File: config.mk
export PLATFORM = ihp-sg13g2
export DESIGN_NAME = pic24_icsp_arbiter
export DESIGN_NICKNAME = d
export VERILOG_FILES = /design/src/rtl/pic24_icsp_arbiter.sv
export SDC_FILE = /design/constraint.sdc
export NUM_CORES = 1
export LEC_CHECK = 0
export BUFFER_PORTS_ARGS = -buffer_cell sg13g2_buf_2
export CORE_MARGIN = 30
export CORE_UTILIZATION = 40
export CTS_CLUSTER_DIAMETER = 100
export DETAILED_ROUTE_END_ITERATION = 10
export PLACE_DENSITY = 0.71
export SYNTH_ARGS = -nofsm -noshare
export SYNTH_HDL_FRONTEND = slang
export SYNTH_SLANG_ARGS = --single-unit
export TNS_END_PERCENT = 50
File: constraint.sdc
create_clock -name clk -period 1.2 [get_ports clk]
set_clock_uncertainty 0.05 [all_clocks]
set_input_delay 0.18 -clock clk [delete_from_list [all_inputs] [get_ports clk]]
set_output_delay 0.18 -clock clk [all_outputs]
set_load 0.005 [all_outputs]
File: src/rtl/pic24_icsp_arbiter.sv
// Round-robin arbiter sharing one pic24flashprog command port between two requesters,
// with burst locking, lock timeout and in-order routing of returned VISI read data.
module pic24_icsp_arbiter #(
    parameter int unsigned TAGDEPTHlog2 = 2,
    parameter int unsigned LOCK_TIMEOUT = 1024,
    parameter int unsigned TOCNTW       = 11
) (
    input  logic        clk,
    input  logic        rstn,
    input  logic        r0_valid,
    output logic        r0_ready,
    input  logic        r0_cmd,
    input  logic [23:0] r0_instr,
    input  logic        r0_lock,
    output logic        r0_dvalid,
    output logic [15:0] r0_dout,
    input  logic        r1_valid,
    output logic        r1_ready,
    input  logic        r1_cmd,
    input  logic [23:0] r1_instr,
    input  logic        r1_lock,
    output logic        r1_dvalid,
    output logic [15:0] r1_dout,
    output logic        eng_valid,
    input  logic        eng_ready,
    output logic        eng_cmd,
    output logic [23:0] eng_instr,
    input  logic        eng_dvalid,
    input  logic [15:0] eng_dout,
    output logic [1:0]  owner,
    output logic        timeout_err,
    output logic        orphan_err
);

    localparam int unsigned DEPTH = 1 << TAGDEPTHlog2;

    typedef enum logic [0:0] {StArb, StGrant} state_e;

    state_e                  state_q, state_d;
    logic [1:0]              owner_q, owner_d;
    logic                    rr_last_q, rr_last_d;
    logic [TOCNTW-1:0]       to_cnt_q, to_cnt_d, to_cnt_inc;
    logic                    timeout_err_q, timeout_err_d;
    logic                    orphan_err_q;

    logic                    tags_q [DEPTH];
    logic [TAGDEPTHlog2-1:0] wptr_q, rptr_q;
    logic [TAGDEPTHlog2:0]   count_q;

    logic                    r0_dvalid_q, r1_dvalid_q;
    logic [15:0]             r0_dout_q, r1_dout_q;

    logic                    own_valid, own_cmd, own_lock, own_id;
    logic [23:0]             own_instr;
    logic                    tag_empty, tag_full, xfer, push, pop, head_tag;

    always_comb begin
        own_valid = 1'b0;
        own_cmd   = 1'b0;
        own_lock  = 1'b0;
        own_instr = '0;
        unique case (owner_q)
            2'b01: begin
                own_valid = r0_valid;
                own_cmd   = r0_cmd;
                own_lock  = r0_lock;
                own_instr = r0_instr;
            end
            2'b10: begin
                own_valid = r1_valid;
                own_cmd   = r1_cmd;
                own_lock  = r1_lock;
                own_instr = r1_instr;
            end
            default: ;
        endcase
    end

    assign own_id    = owner_q[1];
    assign tag_empty = (count_q == '0);
    // A pop in the same cycle frees a slot, so a stalled read can be taken then.
    assign tag_full  = (count_q == (TAGDEPTHlog2 + 1)'(DEPTH)) & ~eng_dvalid;

    assign eng_valid = (state_q == StGrant) & own_valid & ~(own_cmd & tag_full);
    assign eng_cmd   = eng_valid & own_cmd;
    assign eng_instr = eng_valid ? own_instr : '0;
    assign xfer      = eng_valid & eng_ready;
    assign r0_ready  = xfer & owner_q[0];
    assign r1_ready  = xfer & owner_q[1];

    // A return arriving while the FIFO is empty but a read is being pushed takes the new tag.
    assign push      = xfer & own_cmd;
    assign pop       = eng_dvalid & (~tag_empty | push);
    assign head_tag  = tag_empty ? own_id : tags_q[rptr_q];

    assign to_cnt_inc = to_cnt_q + TOCNTW'(1);

    always_comb begin
        state_d       = state_q;
        owner_d       = owner_q;
        rr_last_d     = rr_last_q;
        to_cnt_d      = '0;
        timeout_err_d = 1'b0;
        unique case (state_q)
            StArb: begin
                if (r0_valid & r1_valid) begin
                    owner_d = rr_last_q ? 2'b01 : 2'b10;
                end else if (r0_valid) begin
                    owner_d = 2'b01;
                end else if (r1_valid) begin
                    owner_d = 2'b10;
                end
                if (r0_valid | r1_valid) begin
                    state_d = StGrant;
                end
            end
            StGrant: begin
                if (xfer) begin
                    if (!own_lock) begin
                        state_d   = StArb;
                        owner_d   = 2'b00;
                        rr_last_d = own_id;
                    end
                end else if (!own_valid) begin
                    if (!own_lock) begin
                        state_d   = StArb;
                        owner_d   = 2'b00;
                        rr_last_d = own_id;
                    end else if (to_cnt_inc == TOCNTW'(LOCK_TIMEOUT)) begin
                        state_d       = StArb;
                        owner_d       = 2'b00;
                        rr_last_d     = own_id;
                        timeout_err_d = 1'b1;
                    end else begin
                        to_cnt_d = to_cnt_inc;
                    end
                end
            end
        endcase
    end

    always_ff @(posedge clk or negedge rstn) begin
        if (!rstn) begin
            state_q       <= StArb;
            owner_q       <= 2'b00;
            rr_last_q     <= 1'b1;
            to_cnt_q      <= '0;
            timeout_err_q <= 1'b0;
        end else begin
            state_q       <= state_d;
            owner_q       <= owner_d;
            rr_last_q     <= rr_last_d;
            to_cnt_q      <= to_cnt_d;
            timeout_err_q <= timeout_err_d;
        end
    end

    always_ff @(posedge clk or negedge rstn) begin
        if (!rstn) begin
            for (int i = 0; i < int'(DEPTH); i++) begin
                tags_q[i] <= 1'b0;
            end
            wptr_q  <= '0;
            rptr_q  <= '0;
            count_q <= '0;
        end else begin
            if (push) begin
                tags_q[wptr_q] <= own_id;
                wptr_q         <= wptr_q + 1'b1;
            end
            if (pop) begin
                rptr_q <= rptr_q + 1'b1;
            end
            if (push & ~pop) begin
                count_q <= count_q + 1'b1;
            end else if (pop & ~push) begin
                count_q <= count_q - 1'b1;
            end
        end
    end

    always_ff @(posedge clk or negedge rstn) begin
        if (!rstn) begin
            r0_dvalid_q  <= 1'b0;
            r1_dvalid_q  <= 1'b0;
            r0_dout_q    <= '0;
            r1_dout_q    <= '0;
            orphan_err_q <= 1'b0;
        end else begin
            r0_dvalid_q  <= pop & ~head_tag;
            r1_dvalid_q  <= pop & head_tag;
            orphan_err_q <= eng_dvalid & ~pop;
            if (pop & ~head_tag) begin
                r0_dout_q <= eng_dout;
            end
            if (pop & head_tag) begin
                r1_dout_q <= eng_dout;
            end
        end
    end

    assign owner       = owner_q;
    assign timeout_err = timeout_err_q;
    assign orphan_err  = orphan_err_q;
    assign r0_dvalid   = r0_dvalid_q;
    assign r1_dvalid   = r1_dvalid_q;
    assign r0_dout     = r0_dout_q;
    assign r1_dout     = r1_dout_q;

endmodule

==> results by group, run 1 <==
Timing
  • Max-fanout violation count: 1
  • Final Hold Vio Count: 0
  • Maximum clock rate: 661 MHz
  • Worst Max-Slew Pin Slew: 234 ps
  • Fin crit share: 126%
  • Slack of the critical path: -313 ps
  • Final Setup Violations: 73
  • Worst slew margin: 90.7%
  • RSZ-0062 raised after global routing: true
  • Fin crit period: 1510 ps
  • Slew Limit Fails: 0

Clock tree
  • Total CTS buffers: 17
  • Clock root cell: buf_4
  • Clock Path Buffers: 2
  • Clock transition at path regs: 30 ps
  • CTS tree: done
  • H-tree depth: 4
  • Clock Latency Late Sink: 330 ps
  • Clock sinks: 62

Final layout
  • # fillers: 727
  • Total area of sequential cells: 3040 sq um
  • Nets: 637
  • Synthesis-to-layout area growth: 53.1%
  • Final core occ: 62.4%
  • Multi-input gate area: 2510 sq um
  • Layout cell share with drive strength beyond 1: 39.4%
  • Ant diodes: 0

Route
  • Iter 0 DRT Violations: 127
  • Routed via count: 3152
  • Final Routed Wirelength: 15900 um
  • Pre-antenna DRT Iters: 4
  • Vias/cell: 5.47
  • Wire per inst: 27.6 um
  • Routed Antenna Nets: 0
  • DRC: 0

Global routing
  • First-pass GRT wire length: 23500 um
  • Initial antenna violation count: 0
  • Vias in the first global route: 3323
  • Largest net degree at the start of global routing: 17
  • Total gr overflow: 0
  • Total track usage: 6.75%

Setup path
  • Worst r2r dst: tags_q[2]
  • Worst Path Arrival: 1280 ps
  • Worst setup SP type: flop
  • Critical path capture point type: output pin
  • Cells on worst reg2reg path: 9
  • Reg-to-Reg Start: owner[1]
  • CP required: 970 ps
  • Flop-to-flop setup slack: -260 ps
  • Critical Setup Path Class: flop to output pin
  • CP Max Fanout: 8

Synth
  • Post-Syn Nets: 382
  • Cell taking the most area after synthesis: dfrbpq_1
  • Post-synthesis cell area: 5660 sq um
  • Distinct cells, synth: 29
  • Seq cells post-synth: 62
  • Most numerous cell in the Yosys netlist: dfrbpq_1
  • Register area share after synthesis: 53.6%
  • Yosys top cell area share: 53.6%
  • Post-synthesis cell count: 308
  • Synth area leaders: dfrbpq_1 54%, mux2_1 12%, nor2_1 6.4%
  • Yosys Warn Count: 1
  • Dominant synthesized flop cell: dfrbpq_1
  • Post-synth top cells: 62 x dfrbpq_1, 50 x nor2_1, 36 x mux2_1
  • Mapped Avg Cell Area: 18.4 sq um

Power
  • Total power: 8610 uW
  • P_leak: 0.391 uW
  • Worst vdd ir: 12.2 mV
  • Pwr per Cell Area: 993 nW/um^2

Placed design
  • DP Wirelength: 12700 um
  • PortBufs: 139
  • Routability cong.: 0.537

Floorplanning
  • Top-Level Pins: 140
  • Core Box Area: 13900 sq um
  • Die height: 179 um
  • Starting Density: 40.8%
  • Die footprint: 32000 sq um
  • Die W: 179 um
  • Tap cells: 0
  • Rows: 31

Run status
  • Failing checks: max-fanout violations, negative setup slack
  • Status: finished with violations

Job
  • Max Cap Violations: 0

Hold path
  • Min-delay worst type: input pin to async pin
-- how the worst max path moves through the flow --
stage / startpoint / end / slack [ps]
CTS: owner[1] / eng_instr[7] / -320
global placement: r1_valid / r1_dout[12] / -90
detailed placement: owner[1] / r1_dout[14] / -130
global route: owner[0] / eng_instr[22] / -420
finish: owner[1] / eng_instr[19] / -310
floorplan: owner[1] / tags_q[2] / -50
-- where the power goes --
| group | internal [uW] | switching (uW) |
|---|---|---|
| registers | 3800 | 274 |
| clock network | 1130 | 606 |
| logic | 1590 | 1220 |
-- per-layer routing --
layer	track usage [%]	wire length, um	vias up
Metal2	19.5	9880	1446
Metal5	0	0	-
Metal4	0.0986	405	0
Metal1	-	-	1650
Metal3	8.60	5580	56
-- cell type report --
| class | count | share of cell area (%) |
|---|---|---|
| multi-input combinational | 216 | 29.0 |
| sequential | 62 | 35.1 |
| clock buffer | 30 | 5.61 |
| timing repair buffer | 255 | 29.5 |
| inverter | 11 | 0.711 |
| clock inverter | 2 | 0.126 |
-- what timing repair did --
item,in CTS,in global routing
pin swaps,16,16
resized for setup,28,31
setup buffers,23,9
endpoints found under the setup margin,71,89
hold buffers,16,0
hold endpoints to repair,29,0
-- critical path, stage by stage, from the launching register on --
cell and delay, ps:
dfrbpq_2 200, nand3b_1 130, buf_2 100, and2_1 70, o21ai_1 120, buf_8 130, buf_8 80, nor2_1 40
buf_2 80
-- sequential cells by signal, summed over array words and instances (netlist names) --
| signal | count |
|---|---|
| timeout_err | 1 |
| tags_q | 4 |
| to_cnt_q | 11 |
| r0_dvalid | 1 |
| rr_last_q | 1 |
| wptr_q | 2 |
| owner | 2 |
| r1_dout | 16 |
| count_q | 3 |
| r1_dvalid | 1 |
| rptr_q | 2 |
| orphan_err | 1 |
| r0_dout | 16 |
| state_q | 1 |
-- cells in the final DEF (no fill, tap or decap), types with 8 or more instances in the layout --
cell,count
buf_8,29
nand3b_1,8
buf_1,77
buf_2,158
nor2_2,15
nand2_1,13
dlygate4sd3_1,16
inv_1,12
o21ai_1,15
nor2_1,35
mux2_1,36
dfrbpq_1,58
and2_1,9
xnor2_1,8
a22oi_1,26
nand3_1,12
-- stage by stage --
step / setup slack (ps) / setup TNS (ps) / hold WS, ps / cell area (sq um) / std cells
after global placement: -87.5 / -1510 / 226 / 7520 / 509
after floorplan: -53.6 / -903 / 211 / 5710 / 308
after CTS: -322 / -14980 / 102 / 8560 / 580
after global routing: -424 / -20820 / 99.6 / 8670 / 576
final: -313 / -13690 / 118 / 8670 / 576
after detailed placement: -125 / -2830 / 224 / 7520 / 509
-- kinds of logic after synthesis --
family	count (synthesis)	synth area share (%)
flops	62	53.6
buf+inv	30	4.26
compound gates	52	9.63
simple gates	115	17.2
mux	37	12.2
xor+xnor	12	3.08
(Power assumes the default switching activity.)
==> run 2, diff against run 1 <==
- PLACE_DENSITY: 0.71 -> 0.68
- clock period: 1.2 -> 1.5 ns (I/O delays scaled with it)
==> results by group, run 2 (synthesized netlist as in run 1, its figures left out) <==
Run status
  • Status: finished with violations
  • Failing checks: max-fanout violations, negative setup slack

Final layout
  • Ant diodes: 0 (unchanged)
  • Final Non-Filler Cells: 502 (-13%)
  • Commonest non-fill, non-tap cell in the layout: buf_2
  • # fillers: 769 (+5.8%)
  • Synthesis-to-layout area growth: 37.8%
  • Multi-input gate area: 2500 sq um (-0.58%)
  • Nets: 576 (-9.6%)
  • Layout cell share with drive strength beyond 1: 41.6% (+2.2 points)
  • Total area of sequential cells: 3040 sq um (unchanged)
  • Commonest non-fill, non-tap cells in the layout: 147 x buf_2, 58 x dfrbpq_1, 37 x buf_1, 36 x mux2_1, 27 x nor2_2

Floorplanning
  • Die height: 179 um (unchanged)
  • Core Box Area: 13900 sq um (unchanged)
  • Tap cells: 0 (unchanged)
  • Starting Density: 40.8% (unchanged)
  • Die W: 179 um (unchanged)
  • Die footprint: 32000 sq um (unchanged)
  • Top-Level Pins: 140 (unchanged)
  • Rows: 31 (unchanged)

Job
  • Max Cap Violations: 0 (unchanged)

Timing
  • Worst Max-Slew Pin Slew: 334 ps (+101 ps)
  • Fin crit share: 101%
  • Final Setup Violations: 22 (-70%)
  • RSZ-0062 raised after global routing: true
  • Final Hold Vio Count: 0 (unchanged)
  • Fin crit period: 1510 ps
  • Slew Limit Fails: 0 (unchanged)
  • Max-fanout violation count: 1 (unchanged)
  • Slack of the critical path: -13.0 ps (+300 ps)
  • Worst slew margin: 86.7% (-4.0 points)
  • Maximum clock rate: 661 MHz

Clock tree
  • Clock Path Buffers: 2 (unchanged)
  • Clock transition at path regs: 30 ps (about the same)
  • Clock sinks: 62 (unchanged)
  • Clock Latency Late Sink: 330 ps (about the same)
  • CTS tree: done
  • Clock root cell: buf_4
  • H-tree depth: 4 (unchanged)
  • Total CTS buffers: 17 (unchanged)

Power
  • Total power: 6420 uW (-25%)
  • Pwr per Cell Area: 822 nW/um^2 (-17%)
  • Worst vdd ir: 9.95 mV (-19%)
  • P_leak: 0.431 uW (+10%)

Placed design
  • Pre-CTS setup slack: 60.9 ps (+186 ps)
  • Routability cong.: 0.558 (+4.0%)
  • DP Wirelength: 12100 um (-4.7%)
  • PortBufs: 139 (unchanged)
  • Placed Instances: 471 (-7.5%)

Route
  • Routed Antenna Nets: 0 (unchanged)
  • Pre-antenna DRT Iters: 4 (unchanged)
  • Final Routed Wirelength: 14700 um (-7.2%)
  • Vias/cell: 5.71 (+4.3%)
  • Routed via count: 2864 (-9.1%)
  • Wire per inst: 29.3 um (+6.5%)
  • DRC: 0 (unchanged)
  • Iter 0 DRT Violations: 90 (-29%)

Setup path
  • Flop-to-flop setup slack: 70 ps (+330 ps)
  • CP required: 1220 ps (+250 ps)
  • Worst setup SP type: flop
  • CP Max Fanout: 8 (unchanged)
  • Critical Setup Path Class: flop to output pin
  • Reg-to-Reg Start: owner[1]
  • Worst Path Arrival: 1240 ps (-40 ps)
  • Worst r2r dst: tags_q[2]
  • Critical path capture point type: output pin
  • Cells on worst reg2reg path: 6 (-3)

Global routing
  • Initial antenna violation count: 0 (unchanged)
  • Total gr overflow: 0 (unchanged)
  • Total track usage: 6.11% (-0.64 points)
  • First-pass GRT wire length: 21400 um (-8.8%)
  • Vias in the first global route: 3037 (-8.6%)
  • Largest net degree at the start of global routing: 17 (unchanged)

Hold path
  • HP Start: eng_dout[10]
  • Endpoint, Worst Hold: r1_dout[10]
  • Min-Delay Path Depth: 2
  • Min-delay worst type: input pin to flop
run 2: cell types whose count changed in the layout (fill, tap and decap cells not counted), sizes merged:
cell,change
dlygate4sd3,-16
buf,-58
run 2: worst max-delay path: stages, from the launching register on:
cell and delay (ps):
dfrbpq_2 210, nand3b_1 140, and2_2 120, o21ai_1 90, buf_4 140, buf_8 100, nor2_2 30, buf_2 90
run 2: worst max path at each step:
| stage | startpoint | end | slack [ps] | cells after the start |
|---|---|---|---|---|
| floorplan | owner[1] | eng_instr[10] | 180 | 9 |
| global placement | owner[0] | tags_q[2] | 60 | 5 |
| detailed placement | r0_cmd | tags_q[2] | 60 | 6 |
| CTS | owner[1] | eng_instr[5] | -30 | 7 |
| global route | owner[1] | eng_instr[21] | -130 | 8 |
| finish | owner[1] | eng_instr[6] | -10 | 7 |
run 2: where the power goes:
part	total (uW)	switching (uW)	internal, uW
Clock	1240	437	805
Sequential	3280	243	3040
Combinational	1890	870	1020
run 2: cell type report:
| type | instances | area share (%) |
|---|---|---|
| multi-input combinational | 216 | 32.0 |
| inverter | 11 | 0.767 |
| sequential | 62 | 39.0 |
| clock buffer | 17 | 5.02 |
| clock inverter | 2 | 0.139 |
| timing repair buffer | 194 | 23.1 |
run 2: metal layers:
metal   global-route usage (%)  up-vias  wire length [um]
Metal3                    8.00       37              5220
Metal1                       -     1520                 -
Metal2                    17.5     1307              9390
Metal4                       0        0               120
Metal5                       0        -                 0
run 2: stage by stage:
stage / area [sq um] / TNS (ps) / utilization [%] / hold WS, ps
floorplan: 5660 / 0 / - / 211
global placement: 7110 / 0 / 51.2 / 224
detailed placement: 7110 / 0 / 51.2 / 226
CTS: 7710 / -248 / 55.5 / 36.1
global route: 7810 / -3170 / 56.2 / 18.9
finish: 7810 / -157 / 56.2 / 46.6
run 2: timing repair:
| action | in CTS | in global routing |
|---|---|---|
| gates cloned | 0 | 0 |
| hold buffers | 0 | 0 |
| setup buffers | 10 | 2 |
| setup endpoints to repair | 28 | 46 |
| pin swaps | 14 | 16 |
| gates resized for setup | 34 | 17 |
==> run 3, diff against run 2 <==
- SETUP_SLACK_MARGIN: default -> 0.05
==> results by group, run 3 (synthesized netlist as in run 1, its figures left out) <==
Run status
  • Status: finished with violations
  • Failing checks: max-fanout violations, negative setup slack

Floorplanning
  • Core Box Area: 13900 sq um (unchanged)
  • Rows: 31 (unchanged)
  • Die height: 179 um (unchanged)
  • Top-Level Pins: 140 (unchanged)
  • Starting Density: 40.8% (unchanged)
  • Die footprint: 32000 sq um (unchanged)
  • Tap cells: 0 (unchanged)
  • Die W: 179 um (unchanged)

Route
  • Routed Antenna Nets: 0 (unchanged)
  • Final Routed Wirelength: 14800 um (+0.27%)
  • Top sig layer: Metal4
  • Metal3 wire length: 5230 um (+0.17%)
  • Iter 0 DRT Violations: 83 (-7.8%)
  • Pre-antenna DRT Iters: 4 (unchanged)
  • Metal2 wire length: 9390 um (unchanged)
  • Vias/cell: 5.63 (-1.2%)
  • DRC: 0 (unchanged)
  • Detailed-routed wire length on Metal4: 151 um (+26%)
  • Wire per inst: 29.2 um (-0.52%)
  • Routed via count: 2851 (-0.45%)

Setup path
  • CP Max Fanout: 8 (unchanged)
  • Max incr delay on CP: 210 ps (about the same)
  • CP required: 1220 ps (about the same)
  • Critical-path top delay cell: dfrbpq_2
  • Worst setup SP type: flop
  • Critical Setup Path Class: flop to output pin
  • Flop-to-flop setup slack: 80 ps (about the same)
  • Crit-path leading delay family: buffers and inverters
  • Critical path capture point type: output pin
  • Worst Path Arrival: 1230 ps (about the same)
  • Crit-path cells: nand3b_1 -> and2_2 -> o21ai_1 -> buf_4 -> buf_8 -> nor2_2 -> buf_2
  • WP buf/inv: 3 (unchanged)

Clock tree
  • Clock transition at path regs: 30 ps (about the same)
  • Clock root cell: buf_4
  • Clock Path Buffers: 2 (unchanged)
  • H-tree depth: 4 (unchanged)
  • Total CTS buffers: 17 (unchanged)
  • Clock sinks: 62 (unchanged)
  • Clock Latency Late Sink: 330 ps (about the same)
  • CTS Hold Bufs: 0 (unchanged)
  • CTS tree: done

Placed design
  • PortBufs: 139 (unchanged)
  • DP Wirelength: 12100 um (unchanged)
  • Placed Instances: 471 (unchanged)
  • Routability cong.: 0.558 (unchanged)

Timing
  • Final Setup Violations: 7 (-68%)
  • Slew Limit Fails: 0 (unchanged)
  • Maximum clock rate: 665 MHz (+0.57%)
  • RSZ-0062 raised after global routing: true
  • Fin crit share: 100% (-0.57 points)
  • Fin crit period: 1500 ps (-8.58 ps)
  • Worst slew margin: 90.3% (+3.6 points)
  • Slack of the critical path: -4.39 ps (+8.58 ps)
  • Worst Max-Slew Pin Slew: 243 ps (-91.3 ps)
  • Final Hold Vio Count: 0 (unchanged)
  • Max-fanout violation count: 1 (unchanged)

Power
  • Worst vdd ir: 9.94 mV (about the same)
  • P_leak: 0.428 uW (-0.68%)
  • Gate power share: 29.9% (+0.4 points)
  • Psw: 1550 uW (+0.26%)
  • Pwr per Cell Area: 820 nW/um^2 (-0.25%)
  • Share of total power in sequential cells: 50.8% (-0.3 points)
  • Sw Share: 24.1% (-0.027 points)
  • Int Pwr: 4890 uW (+0.41%)
  • Total power: 6440 uW (+0.38%)
  • Power share of the clock group: 19.3% (about the same)

Global routing
  • Total track usage: 6.14% (+0.028 points)
  • Largest net degree at the start of global routing: 17 (unchanged)
  • First-pass GRT wire length: 21500 um (+0.37%)
  • Vias in the first global route: 3028 (-0.30%)
  • Total gr overflow: 0 (unchanged)
  • Initial antenna violation count: 0 (unchanged)

Final layout
  • Ant diodes: 0 (unchanged)
  • Commonest non-fill, non-tap cell in the layout: buf_2
  • Synthesis-to-layout area growth: 38.7%
  • Commonest non-fill, non-tap cells in the layout: 149 x buf_2, 58 x dfrbpq_1, 38 x buf_1, 36 x mux2_1, 27 x nor2_2
  • Layout cell share with drive strength beyond 1: 42.3% (+0.66 points)
  • Final Non-Filler Cells: 506 (+0.80%)
  • Nets: 580 (+0.69%)

Job
  • Max Cap Violations: 0 (unchanged)

Hold path
  • Min-delay worst type: input pin to flop
[run 3: routing by layer]
| metal | up-vias | track usage [%] |
|---|---|---|
| Metal5 | - | 0 |
| Metal3 | 30 | 8.00 |
| Metal4 | 0 | 0 |
| Metal2 | 1295 | 17.6 |
| Metal1 | 1526 | - |
[run 3: worst paths after layout]
check                           cells past startpoint           end         start
worst max-delay path                                7  eng_instr[3]      owner[1]
worst min-delay path                                2   r1_dout[10]  eng_dout[10]
worst max register to register                      9     rptr_q[1]      owner[1]
worst min register to register                      1  to_cnt_q[10]  to_cnt_q[10]
max in group asynchronous                           3   r0_dout[11]          rstn
min in group asynchronous                           1   to_cnt_q[4]          rstn
[run 3: power by group through the flow]
stage          Sequential, uW  Combinational [uW]  Clock [uW]
2_1_floorplan            3240                 995           0
3_3_place_gp             3280                1680           0
3_5_place_dp             3300                1720           0
4_1_cts                  3280                1900        1270
5_1_grt                  3330                2110        1330
6_report                 3270                1920        1240
[run 3: cell type report]
type                       instances  area (sq um)
clock buffer                      17           392
timing repair buffer             198          1840
clock inverter                     2          10.9
multi-input combinational        216          2510
inverter                          11          59.9
sequential                        62          3040
fill                             769          6040
[run 3: metrics by stage]
step           setup WS, ps  instance area [sq um]  hold slack (ps)  utilization (%)  TNS, ps
2_1_floorplan           184                   5660              211                -        0
3_3_place_gp           63.4                   7110              224             51.2        0
3_5_place_dp           60.9                   7110              226             51.2        0
4_1_cts               -14.3                   7790             36.1             56.1     -122
5_1_grt                -117                   7860             18.9             56.5    -2830
6_report              -4.39                   7860             46.6             56.5    -11.3
[run 3: what timing repair did]
item / CTS / global route
setup buffers: 14 / 2
pin swaps: 31 / 5
resized for setup: 47 / 9
endpoints found under the setup margin: 28 / 54
